**src/rtl/par2ser_tx.sv**
```systemverilog
// Parallel-to-serial transmitter: accepts a word on a valid/ready handshake and
// emits it one bit per clock, optionally followed by an even-parity bit.
module par2ser_tx #(
    parameter int DATA_W    = 8,
    parameter int MSB_FIRST = 1,
    parameter int PARITY_EN = 0
) (
    input  logic              clk,
    input  logic              reset,
    input  logic [DATA_W-1:0] data_i,
    input  logic              valid_i,
    output logic              ready_o,
    output logic              ser_o,
    output logic              ser_en_o,
    output logic              done_o,
    output logic              busy_o
);

    localparam int FRAME_LEN = DATA_W + ((PARITY_EN != 0) ? 1 : 0);
    localparam int CNT_W     = $clog2(FRAME_LEN);
    localparam logic [CNT_W-1:0] CNT_LAST = CNT_W'(FRAME_LEN - 1);

    typedef enum logic {
        IDLE,
        SHIFT
    } state_t;

    state_t                 state_q, state_d;
    logic [FRAME_LEN-1:0]   shreg_q, shreg_d;
    logic [CNT_W-1:0]       cnt_q, cnt_d;
    logic                   ser_q, ser_d;
    logic                   ser_en_q, ser_en_d;
    logic                   done_q, done_d;

    logic                   last_bit;
    logic                   accept;

    // The frame is held in send order so the outgoing bit is always the MSB.
    function automatic logic [FRAME_LEN-1:0] load_frame(input logic [DATA_W-1:0] w);
        logic [DATA_W-1:0] ord;
        logic [DATA_W:0]   ext;
        for (int i = 0; i < DATA_W; i++) begin
            ord[i] = (MSB_FIRST != 0) ? w[i] : w[DATA_W-1-i];
        end
        ext = (PARITY_EN != 0) ? {ord, ^w} : {1'b0, ord};
        return FRAME_LEN'(ext);
    endfunction

    assign last_bit = (state_q == SHIFT) && (cnt_q == '0);
    assign ready_o  = (state_q == IDLE) || last_bit;
    assign accept   = valid_i && ready_o;

    always_comb begin
        state_d = state_q;
        shreg_d = shreg_q;
        cnt_d   = cnt_q;
        if (accept) begin
            state_d = SHIFT;
            shreg_d = load_frame(data_i);
            cnt_d   = CNT_LAST;
        end else if (last_bit) begin
            state_d = IDLE;
            shreg_d = '0;
            cnt_d   = '0;
        end else if (state_q == SHIFT) begin
            shreg_d = shreg_q << 1;
            cnt_d   = cnt_q - 1'b1;
        end

        // Outputs are registered from next-state values so they line up with the bit cycle.
        ser_en_d = (state_d == SHIFT);
        ser_d    = ser_en_d && shreg_d[FRAME_LEN-1];
        done_d   = ser_en_d && (cnt_d == '0);
    end

    always_ff @(posedge clk or negedge reset) begin
        if (!reset) begin
            state_q  <= IDLE;
            shreg_q  <= '0;
            cnt_q    <= '0;
            ser_q    <= 1'b0;
            ser_en_q <= 1'b0;
            done_q   <= 1'b0;
        end else begin
            state_q  <= state_d;
            shreg_q  <= shreg_d;
            cnt_q    <= cnt_d;
            ser_q    <= ser_d;
            ser_en_q <= ser_en_d;
            done_q   <= done_d;
        end
    end

    assign ser_o    = ser_q;
    assign ser_en_o = ser_en_q;
    assign done_o   = done_q;
    assign busy_o   = (state_q == SHIFT);

endmodule

```
**config.mk**
```make
export PLATFORM = ihp-sg13g2
export DESIGN_NAME = par2ser_tx
export DESIGN_NICKNAME = d
export VERILOG_FILES = /design/src/rtl/par2ser_tx.sv
export SDC_FILE = /design/constraint.sdc
export NUM_CORES = 1
export LEC_CHECK = 0
export ABC_AREA = 1
export BUFFER_PORTS_ARGS = -buffer_cell sg13g2_buf_2
export CAP_MARGIN = 20
export CORE_AREA = 20 20 83 86
export CTS_BUF_LIST = sg13g2_buf_16
export DETAILED_ROUTE_END_ITERATION = 8
export DIE_AREA = 0 0 103 106
export GPL_ROUTABILITY_DRIVEN = 0
export PLACE_DENSITY_LB_ADDON = 0.1
export SYNTH_ARGS = -nofsm -noshare
export SYNTH_HDL_FRONTEND = slang
export SYNTH_SLANG_ARGS = --single-unit
export TNS_END_PERCENT = 10
```
**constraint.sdc**
```tcl
create_clock -name clk -period 1.3 [get_ports clk]
set_clock_uncertainty 0.2 [all_clocks]
set_input_delay 0.065 -clock clk [delete_from_list [all_inputs] [get_ports clk]]
set_output_delay 0.065 -clock clk [all_outputs]
set_load 0.02 [all_outputs]
```
=== After elaboration in Yosys (flattened, before gate mapping) ===
Cells that the tools add are included.

* Add/sub/neg operators: 1
* Mux-type cells: 8
* Bitwise gates (word level): 1
* Reduce and logical (&&, ||, !) cells: 8

{| class="wikitable"
|+ Operators by type and width
! cell !! number
|-
| 8-bit two-way mux || 3
|-
| 3-bit two-way mux || 3
|-
| 3-bit logical NOT || 2
|-
| 1-bit logical AND || 4
|-
| 3-bit nonzero test || 1
|-
| 3-bit by 1-bit subtractor with 3-bit output, second input constant || 1
|-
| 1-bit two-way mux || 2
|-
| 1-bit logical OR || 1
|-
| 1-bit NOT || 1
|}

* Register bits after elaboration: 14
* Input bits: 11
* Output and inout port bits: 5
* Logic and storage cells: 24

=== Depth between registers and ports, before layout ===
Gate-level depths: netlist (run 1).

* Depth after elaboration: 7
* Depth in mapped cells: 8
* Depth with buffers taken out: 8

=== Worst setup path after synthesis (run 1) ===
Ideal clock, no wire load.

* Path type: register to register
* Start: reg, netlist name ser_en_o
* End: reg cnt_q[0]
* Data arrival time: 0.813 ns
* Data required time: 0.983 ns
* Setup slack: 0.170 ns
* Stages on the path, launching flop included: 8
* Period minus slack after synthesis: 1.130 ns
* Cells stage by stage: dfrbpq_1 inv_4 nor2_2 nand3_1 nand2_2 buf_8 nand3_1 and2_1

{| class="wikitable"
|+ RTL lines
! item !! RTL line !! text
|-
| end signal, assigned || 87 || <nowiki>cnt_q <= cnt_d;</nowiki>
|-
| end, declared || 30 || <nowiki>logic [CNT_W-1:0] cnt_q, cnt_d;</nowiki>
|}

==> reports/qor.csv, run 1 <==
metric,value,unit
worst vdd ir,4.40,mV
Setup TNS Final,0,ns
total grt overflow,0,
crit end category,flop,
Final Hold Vio Count,0,
critical path startpoint category,flop,
final setup margin,0.148,ns
number of global-route vias before repair,630,
Synth cell types,17,
vias,553,
"CP delay by family, top",simple AND/OR/NAND/NOR gates,
die height,106,um
crit path max fanout,7,
Slew @ Worst Pin,0.301,ns
Yosys warning total,1,
drt wl/cell,21.9,um
CP Class,reg2reg,
Max-cap violations,0,
most frequent cells in the layout,"nand2_1, nand3_1, buf_2, dfrbpq_1, dlygate4sd3_1",
final setup vio count,0,
final wirelength,2230,um
Area Growth Syn to Fin,34.3,%
most frequent CP cell,nand3_1,
initial DRC count,17,
CTS clock-pin slew for the worst setup and hold paths,0.02,ns
pwr dens,1130,nW/um^2
synthesized cell area,1200,um^2
width of the die,103,um
clock period minus worst slack,1.15,ns
PostCTS Resize Cnt,0,
die footprint,10900,um^2
"Net Count, Synth",85,
n_taps,0,
core area,3770,um^2
Final Cell Area,1610,um^2
max frequency,868,MHz
worst-skew pair later-pin latency,0.12,ns
clock root cell,buf_16,
"worst slack, placed",0.149,ns
crit path DAT,0.95,ns
max-slew violations,0,
slew margin rel.,88.0,%
ANT nets after route,0,
Global Route Usage Sum,3.14,%
Clock Path Buffers,2,
initial antenna violation count,0,
Leak,0.146,uW
IO Pins,16,
cell count after synthesis,74,
H-tree Lvls,1,
CTS tree,built,
status,"complete, no violations",
IO Port Bufs,15,
RSZ-0062 raised after global routing,false,
crit share post-route,88.6,%
DRC,0,
drt pass-1 iters,4,
Final #Nets,115,
diode count,0,
register area share after synthesis,57.4,%
crit path max-delay cell type,dfrbpq_1,
Synth Register Bits,14,
CTS Buf Count,3,
max-fanout violation count,0,
number of cell rows,16,
clk sinks,14,
worst path bufs/invs,2,
Tightest Hold Check Type,in2reg,
Crit path largest cell delay,0.25,ns
"commonest non-fill, non-tap cell in the layout",nand2_1,
dpl hpwl,1710,um
largest net degree at the start of global routing,9,
CP required,1.10,ns
worst-path cell chain,inv_4 -> nor2_2 -> nand3_1 -> nand2_2 -> buf_1 -> nand3_1 -> nand3_1,
syn_area_per_cell,16.2,um^2
share of cells above drive strength 1,23.5,%
Vias/cell,5.42,
Placement Cell Area,1320,um^2
Initial Utilization,31.7,%
first-pass GRT wire length,3610,um
-- sequential cells by signal (all words and copies together), names as in the netlist --
name      flops
ser_o         1
shreg_q       8
ser_en_o      1
done_o        1
cnt_q         3
-- final cells by class --
cell class                      count  area, um^2
Clock buffer                        3         136
Fill cell                         240        2170
Inverter                            9        54.4
Multi-Input combinational cell     48         415
Sequential cell                    14         686
Timing Repair Buffer               28         314
-- report_power, final --
part	internal, uW	switching (uW)
combinational	187	267
clock	336	126
sequential	830	67.9
total	1350	461
-- worst paths after layout --
check | startpoint | to | slack [ns] | cells past startpoint
worst max-delay path | ser_en_o$_DFF_PN0_ | shreg_q[2]$_DFFE_PN0P_ | 0.15 | 7
worst min-delay path | data_i[7] | shreg_q[7]$_DFF_PN0_ | 0.02 | 5
worst max register to register | ser_en_o$_DFF_PN0_ | shreg_q[2]$_DFFE_PN0P_ | 0.15 | 7
worst min register to register | shreg_q[0]$_DFFE_PN0P_ | shreg_q[0]$_DFFE_PN0P_ | 0.09 | 2
max in group asynchronous | reset | cnt_q[1]$_DFF_PN0_ | 0.34 | 3
min in group asynchronous | reset | shreg_q[4]$_DFFE_PN0P_ | 0.35 | 2
-- cells by family (layout without fill, tap and decap cells) --
family	after synthesis	in the layout	share of synthesized area [%]
AND/OR/NAND/NOR	43	43	30.0
flip-flops	14	14	57.4
buffers and inverters	12	40	7.89
multiplexers	1	1	1.67
AO/OA/AOI/OAI	4	4	3.03
-- cells in the mapped netlist, drive strengths merged --
library cell  count  area, um^2
nor2b             1        9.07
nor2              2        18.1
nor3              1        9.07
dfrbpq           14         686
inv               9        54.4
nand2            21         160
nand3            17         154
and2              1        9.07
mux2              1        20.0
buf               3        39.9
a21oi             1        9.07
o21ai             3        27.2
-- layer usage --
metal	vias to the layer above	wire (um)	track usage, %
Metal5	-	0	0
Metal3	3	1040	5.33
Metal4	0	13	0
Metal2	245	1180	7.54
Metal1	305	-	-
-- worst reg2reg max path: cells and delay by family, from the launching register on --
family | cells | stage delay, ns
buf+inv | 2 | 0.19
simple gates | 5 | 0.38
flops | 1 | 0.25
-- stage by stage --
stage	hold WS, ns	total power [uW]	instances	util, %
final	0.0161	1810	102	42.5
after global routing	0.0371	1910	102	42.5
after CTS	0.0156	1830	102	42.5
after detailed placement	0.0499	1350	90	35.0
after global placement	0.0440	1350	90	35.0
after floorplan	-0.0380	1240	74	-
-- repair_timing --
| action | in CTS | in global routing |
|---|---|---|
| setup buffers | 0 | 0 |
| endpoints found under the setup margin | 0 | 0 |
| endpoints found under the hold margin | 13 | 0 |
| hold buffers | 9 | 0 |
No activity file was read; power rests on OpenSTA's default activity.
==> inputs of run 2 (changes only) <==
--- a/config.mk
+++ b/config.mk
@@ -5,7 +5,6 @@
 export SDC_FILE = /design/constraint.sdc
 export NUM_CORES = 1
 export LEC_CHECK = 0
-export ABC_AREA = 1
 export BUFFER_PORTS_ARGS = -buffer_cell sg13g2_buf_2
 export CAP_MARGIN = 20
 export CORE_AREA = 20 20 83 86
==> constraint.sdc (replaced) <==
create_clock -name clk -period 1.3 [get_ports clk]
set_clock_uncertainty 0.2 [all_clocks]
set_input_delay 0.26 -clock clk [delete_from_list [all_inputs] [get_ports clk]]
set_output_delay 0.26 -clock clk [all_outputs]
set_load 0.02 [all_outputs]
==> reports/qor.csv, run 2 <==
metric,value,unit,change
worst-skew pair later-pin latency,0.12,ns,about the same
slew margin rel.,90.3,%,+2.4 points
number of cell rows,16,,unchanged
GRT Metal3 Usage,5.43,%,+0.099 points
CTS Buf Count,3,,unchanged
drt wl/cell,23.7,um,+8.3%
Non-Filler Instances,95,,-6.9%
drt pass-1 iters,4,,unchanged
initial antenna violation count,0,,unchanged
fill count,239,,-0.42%
CTS tree,built,,
core area,3770,um^2,unchanged
Clk network pwr share,27.0,%,+1.5 points
width of the die,103,um,unchanged
Crit path largest cell delay,0.21,ns,-0.04 ns
post-synth top area share,50.3,%,-7.1 points
"commonest non-fill, non-tap cell in the layout",nand3_1,,
Synth cell types,20,,+3
largest cells by area after synthesis,"dfrbpq_1, nand3_1, mux2_1, nand2b_1, o21ai_1",,
crit path max-delay cell type,dfrbpq_1,,
n_taps,0,,unchanged
DRC,0,,unchanged
clock root cell,buf_16,,
worst vdd ir,3.57,mV,-19%
IO Pins,16,,unchanged
total power,1710,uW,-5.7%
Comb pwr share,25.6,%,+0.6 points
PostCTS Resize Cnt,0,,unchanged
die footprint,10900,um^2,unchanged
diode count,0,,unchanged
crit end category,output pin,,
Final Core Density,41.1,%,-1.5 points
worst path bufs/invs,2,,unchanged
clock period minus worst slack,1.20,ns,+0.0523 ns
"Net Count, Synth",85,,unchanged
hold_buf cts,0,,-9
final setup vio count,0,,unchanged
Metal4 Usage GRT,0,%,unchanged
final wirelength,2250,um,+0.85%
syn_area_per_cell,17.1,um^2,+5.9%
RR Startpoint,cnt_q[1]$_DFF_PN0_,,
Vias/cell,5.85,,+8.0%
Yosys top cell by area,dfrbpq_1,,
predominant post-synthesis flop cell,dfrbpq_1,,
Synth Register Bits,13,,-1
Tightest Hold Check Type,reg2reg,,
wire length on Metal4,10,um,-23%
max-fanout violation count,0,,unchanged
cell count after synthesis,74,,unchanged
Final Hold Vio Count,0,,unchanged
Slew @ Worst Pin,0.242,ns,-0.0590 ns
GR peak layer,Metal2,,
most frequent cells in the layout,"nand3_1, buf_2, dfrbpq_1, nand2b_1, buf_1",,
Area Growth Syn to Fin,22.3,%,
Clock Path Buffers,2,,unchanged
IO Port Bufs,15,,unchanged
crit path launch,cnt_q[2]$_DFF_PN0_,,
pwr dens,1100,nW/um^2,-2.3%
internal power,1300,uW,-4.1%
number of global-route vias before repair,574,,-8.9%
Global Route Metal2 Usage,7.59,%,+0.046 points
H-tree Lvls,1,,unchanged
register-to-register setup slack,0.25,ns,+0.10 ns
RSZ-0062 raised after global routing,false,,
dpl hpwl,1700,um,-0.77%
Placed Instances,91,,+1.1%
clk sinks,13,,-1
Initial Utilization,33.6,%,+1.9 points
Top Registers,"shreg_q: 7 flops, cnt_q: 3 flops",,
max-slew violations,0,,unchanged
max reg flops,7,,-1
Final #Nets,107,,-7.0%
first-pass GRT wire length,3610,um,unchanged
crit path max fanout,5,,-2
Psw,412,uW,-11%
FF+latch area,637,um^2,-7.1%
CP required,0.84,ns,-0.26 ns
R2R Path End,shreg_q[6]$_DFFE_PN0P_,,
Global Route Usage Sum,3.18,%,+0.039 points
share of cells above drive strength 1,23.2,%,-0.37 points
CP Class,reg2out,,
crit path DAT,0.74,ns,-0.21 ns
CTS clock-pin slew for the worst setup and hold paths,0.02,ns,about the same
DRT Metal2 WL,1130,um,-3.6%
routed wl Metal3,1110,um,+6.1%
Switching Fraction,24.1,%,-1.3 points
critical path startpoint category,flop,,
status,"complete, no violations",,
die height,106,um,unchanged
Top reg by flops,shreg_q,,
"CP delay by family, top",simple AND/OR/NAND/NOR gates,,
largest net degree at the start of global routing,9,,unchanged
Max-cap violations,0,,unchanged
max frequency,830,MHz,-4.3%
Post-CTS Setup Repair Bufs,0,,unchanged
"count leader, synth",nand3_1,,
Flop pwr share,47.4,%,-2.1 points
synthesized cell area,1270,um^2,+5.9%
Post-synth top cells,"nand3_1, dfrbpq_1, nand2b_1",,
crit share post-route,92.7,%,+4.0 points
initial DRC count,30,,+13
worst-path cell chain,or3_1 -> and2_1 -> inv_2 -> buf_2,,
total grt overflow,0,,unchanged
worst reg2reg path depth,4,,-3
ANT nets after route,0,,unchanged
Setup TNS Final,0,ns,unchanged
end point of the critical path,ready_o,,
Leak,0.148,uW,+1.3%
vias,556,,+0.54%
register area share after synthesis,50.3,%,-7.1 points
critical path depth,4,,-3
multi-input logic area,544,um^2,+31%
Yosys warning total,1,,unchanged
run 2: worst reg2reg max path, stage by stage, from the launching register on:
cell and delay, ns:
dfrbpq_1 0.17, buf_1 0.13, nor3_2 0.24, nand3_1 0.13
nand3_1 0.06
run 2: power by group through the flow:
| stage | sequential, uW | clock (uW) | combinational (uW) |
|---|---|---|---|
| finish | 811 | 462 | 438 |
| global route | 821 | 488 | 501 |
| CTS | 812 | 471 | 449 |
| detailed placement | 816 | 0 | 447 |
| global placement | 817 | 0 | 444 |
| floorplan | 836 | 0 | 318 |
run 2: cells by family (layout without fill, tap and decap cells):
logic type             count (synthesis)  after routing  share of synthesized area, %
AND/OR/NAND/NOR                       39             39                          27.9
flip-flops                            13             13                          50.3
buffers and inverters                  8             29                          6.73
AO/OA/AOI/OAI                          7              7                          5.30
multiplexers                           6              6                          8.60
XOR/XNOR                               1              1                          1.15
run 2: per-layer routing:
metal	share of wire (%)	up-vias
Metal5	0	-
Metal4	0.44	0
Metal3	49	2
Metal2	50	246
Metal1	-	308
run 2: metrics by stage:
step	hold slack [ns]	cell area (um^2)	setup WS, ns
final	0.0936	1550	0.0955
after global routing	0.113	1550	0.0481
after CTS	0.0943	1550	0.0794
after detailed placement	0.0886	1410	0.209
after global placement	0.0826	1410	0.225
after floorplan	0.0713	1270	0.231
run 2: final cells by class:
cell class | count | area share, %
clock inverters | 1 | 0.351
repair buffers | 24 | 14.2
flip-flops and latches | 13 | 41.1
clock buffers | 3 | 8.78
multi-input cells | 53 | 35.1
inverters | 1 | 0.468
run 2: how the worst min path moves through the flow:
stage                            from  slack (ns)         endpoint  cells after the start
6_report       shreg_q[6]$_DFFE_PN0P_        0.09  ser_o$_DFF_PN0_                      2
2_1_floorplan  shreg_q[6]$_DFFE_PN0P_        0.07  ser_o$_DFF_PN0_                      2
4_1_cts        shreg_q[6]$_DFFE_PN0P_        0.09  ser_o$_DFF_PN0_                      2
3_5_place_dp   shreg_q[6]$_DFFE_PN0P_        0.09  ser_o$_DFF_PN0_                      2
5_1_grt        shreg_q[6]$_DFFE_PN0P_        0.11  ser_o$_DFF_PN0_                      2
3_3_place_gp   shreg_q[6]$_DFFE_PN0P_        0.08  ser_o$_DFF_PN0_                      2
==> inputs of run 3 (changes only) <==
==> constraint.sdc (replaced) <==
create_clock -name clk -period 1.3 [get_ports clk]
set_clock_uncertainty 0.2 [all_clocks]
set_input_delay 0.26 -clock clk [delete_from_list [all_inputs] [get_ports clk]]
set_output_delay 0.26 -clock clk [all_outputs]
set_load 0.005 [all_outputs]
==> reports/qor.csv, run 3 (synthesis results as in run 2) <==
metric,value,unit,change
first-pass GRT wire length,3640,um,+0.61%
Global Route Usage Sum,3.15,%,-0.029 points
core area,3770,um^2,unchanged
Initial Utilization,33.6,%,unchanged
largest net degree at the start of global routing,9,,unchanged
Crit path largest cell delay,0.23,ns,+0.02 ns
Final Hold Vio Count,0,,unchanged
IO Port Bufs,15,,unchanged
slew margin rel.,90.3,%,about the same
crit path DAT,0.75,ns,about the same
initial DRC count,6,,-80%
CP Class,reg2out,,
DRC,0,,unchanged
"commonest non-fill, non-tap cell in the layout",nand3_1,,
Tightest Hold Check Type,reg2reg,,
Slew @ Worst Pin,0.243,ns,+0.00136 ns
drt pass-1 iters,4,,unchanged
share of cells above drive strength 1,23.4,%,+0.25 points
vias,542,,-2.5%
worst-skew pair later-pin latency,0.12,ns,about the same
clk sinks,13,,unchanged
Top Registers,"shreg_q: 7 flops, cnt_q: 3 flops",,
Setup TNS Final,0,ns,unchanged
drt wl/cell,23.4,um,-1.3%
max frequency,829,MHz,-0.17%
number of global-route vias before repair,611,,+6.4%
max-slew violations,0,,unchanged
max-fanout violation count,0,,unchanged
pwr dens,1080,nW/um^2,-2.0%
crit path max-delay cell type,dfrbpq_1,,
hold_buf cts,0,,unchanged
H-tree Lvls,1,,unchanged
number of cell rows,16,,unchanged
crit path max fanout,7,,+2
most frequent cells in the layout,"nand3_1, buf_2, dfrbpq_1, nand2b_1",,
critical path startpoint category,flop,,
"worst slack, placed",0.208,ns,-0.00132 ns
fill count,244,,+2.1%
Post-CTS Setup Repair Bufs,0,,unchanged
diode count,0,,unchanged
CTS Buf Count,3,,unchanged
Max-cap violations,0,,unchanged
CTS tree,built,,
CTS clock-pin slew for the worst setup and hold paths,0.02,ns,about the same
Top reg by flops,shreg_q,,
initial antenna violation count,0,,unchanged
final setup vio count,0,,unchanged
Leak,0.148,uW,+0.19%
worst vdd ir,3.73,mV,+4.4%
clock period minus worst slack,1.21,ns,+0.00206 ns
DRT Metal2 WL,1070,um,-5.7%
dpl hpwl,1660,um,-2.2%
width of the die,103,um,unchanged
PostCTS Resize Cnt,0,,unchanged
RSZ-0062 raised after global routing,false,,
wire length on Metal4,0,um,-100%
crit share post-route,92.8,%,+0.16 points
crit end category,output pin,,
routed wl Metal3,1130,um,+2.0%
status,"complete, no violations",,
max reg flops,7,,unchanged
die footprint,10900,um^2,unchanged
IO Pins,16,,unchanged
final wirelength,2200,um,-2.4%
Final #Nets,106,,-0.93%
Clock Path Buffers,2,,unchanged
Area Growth Syn to Fin,21.8,%,
total grt overflow,0,,unchanged
worst-path cell chain,or3_1 -> and2_1 -> inv_2 -> buf_2,,
Vias/cell,5.77,,-1.5%
die height,106,um,unchanged
clock root cell,buf_16,,
CP required,0.84,ns,about the same
final setup margin,0.0935,ns,-0.00206 ns
n_taps,0,,unchanged
ANT nets after route,0,,unchanged
run 3: changes by cell type in the layout (fill, tap and decap cells not counted), sizes merged:
cell,change
buf,-1
run 3: path summary, 6_finish.rpt:
path                                         from                endpoint  slack (ns)  cells past startpoint
setup / recovery               cnt_q[1]$_DFF_PN0_                 ready_o        0.09                      4
hold / removal             shreg_q[6]$_DFFE_PN0P_         ser_o$_DFF_PN0_        0.09                      2
setup reg to reg               cnt_q[1]$_DFF_PN0_  shreg_q[2]$_DFFE_PN0P_        0.24                      4
hold reg to reg            shreg_q[6]$_DFFE_PN0P_         ser_o$_DFF_PN0_        0.09                      2
max in group asynchronous                   reset  shreg_q[3]$_DFFE_PN0P_        0.53                      2
min in group asynchronous                   reset  shreg_q[0]$_DFFE_PN0P_        0.16                      1
run 3: stage by stage:
step                      std cells  cell area, um^2  power (uW)  hold WS [ns]  utilization, %
after floorplan                  74             1270        1120        0.0713               -
after global placement           90             1400        1220        0.0845            37.1
after detailed placement         90             1400        1220        0.0860            37.1
after CTS                        94             1540        1690        0.0922            40.9
after global routing             94             1540        1760         0.121            40.9
final                            94             1540        1670        0.0896            40.9
run 3: power breakdown:
group	switching (uW)	internal (uW)	total (uW)
Sequential	75.5	760	835
Combinational	180	195	375
Clock	119	338	457
run 3: layer usage:
layer	global-route usage [%]	share of wire, %
Metal2	7.22	49
Metal3	5.60	51
Metal4	0	0
Metal5	0	0
run 3: critical path: cells and delay by family (launching register included):
family,cells,cell delay [ns]
and+or+nand+nor,2,0.28
DFF,1,0.23
buffers and inverters,2,0.12
run 3: area by class of cell:
| class | instances | area, um^2 | share of cell area [%] |
|---|---|---|---|
| Sequential cell | 13 | 637 | 41.3 |
| Multi-Input combinational cell | 53 | 544 | 35.3 |
| Timing Repair Buffer | 23 | 212 | 13.8 |
| Clock buffer | 3 | 136 | 8.82 |
| Inverter | 1 | 7.26 | 0.471 |
| Clock inverter | 1 | 5.44 | 0.353 |
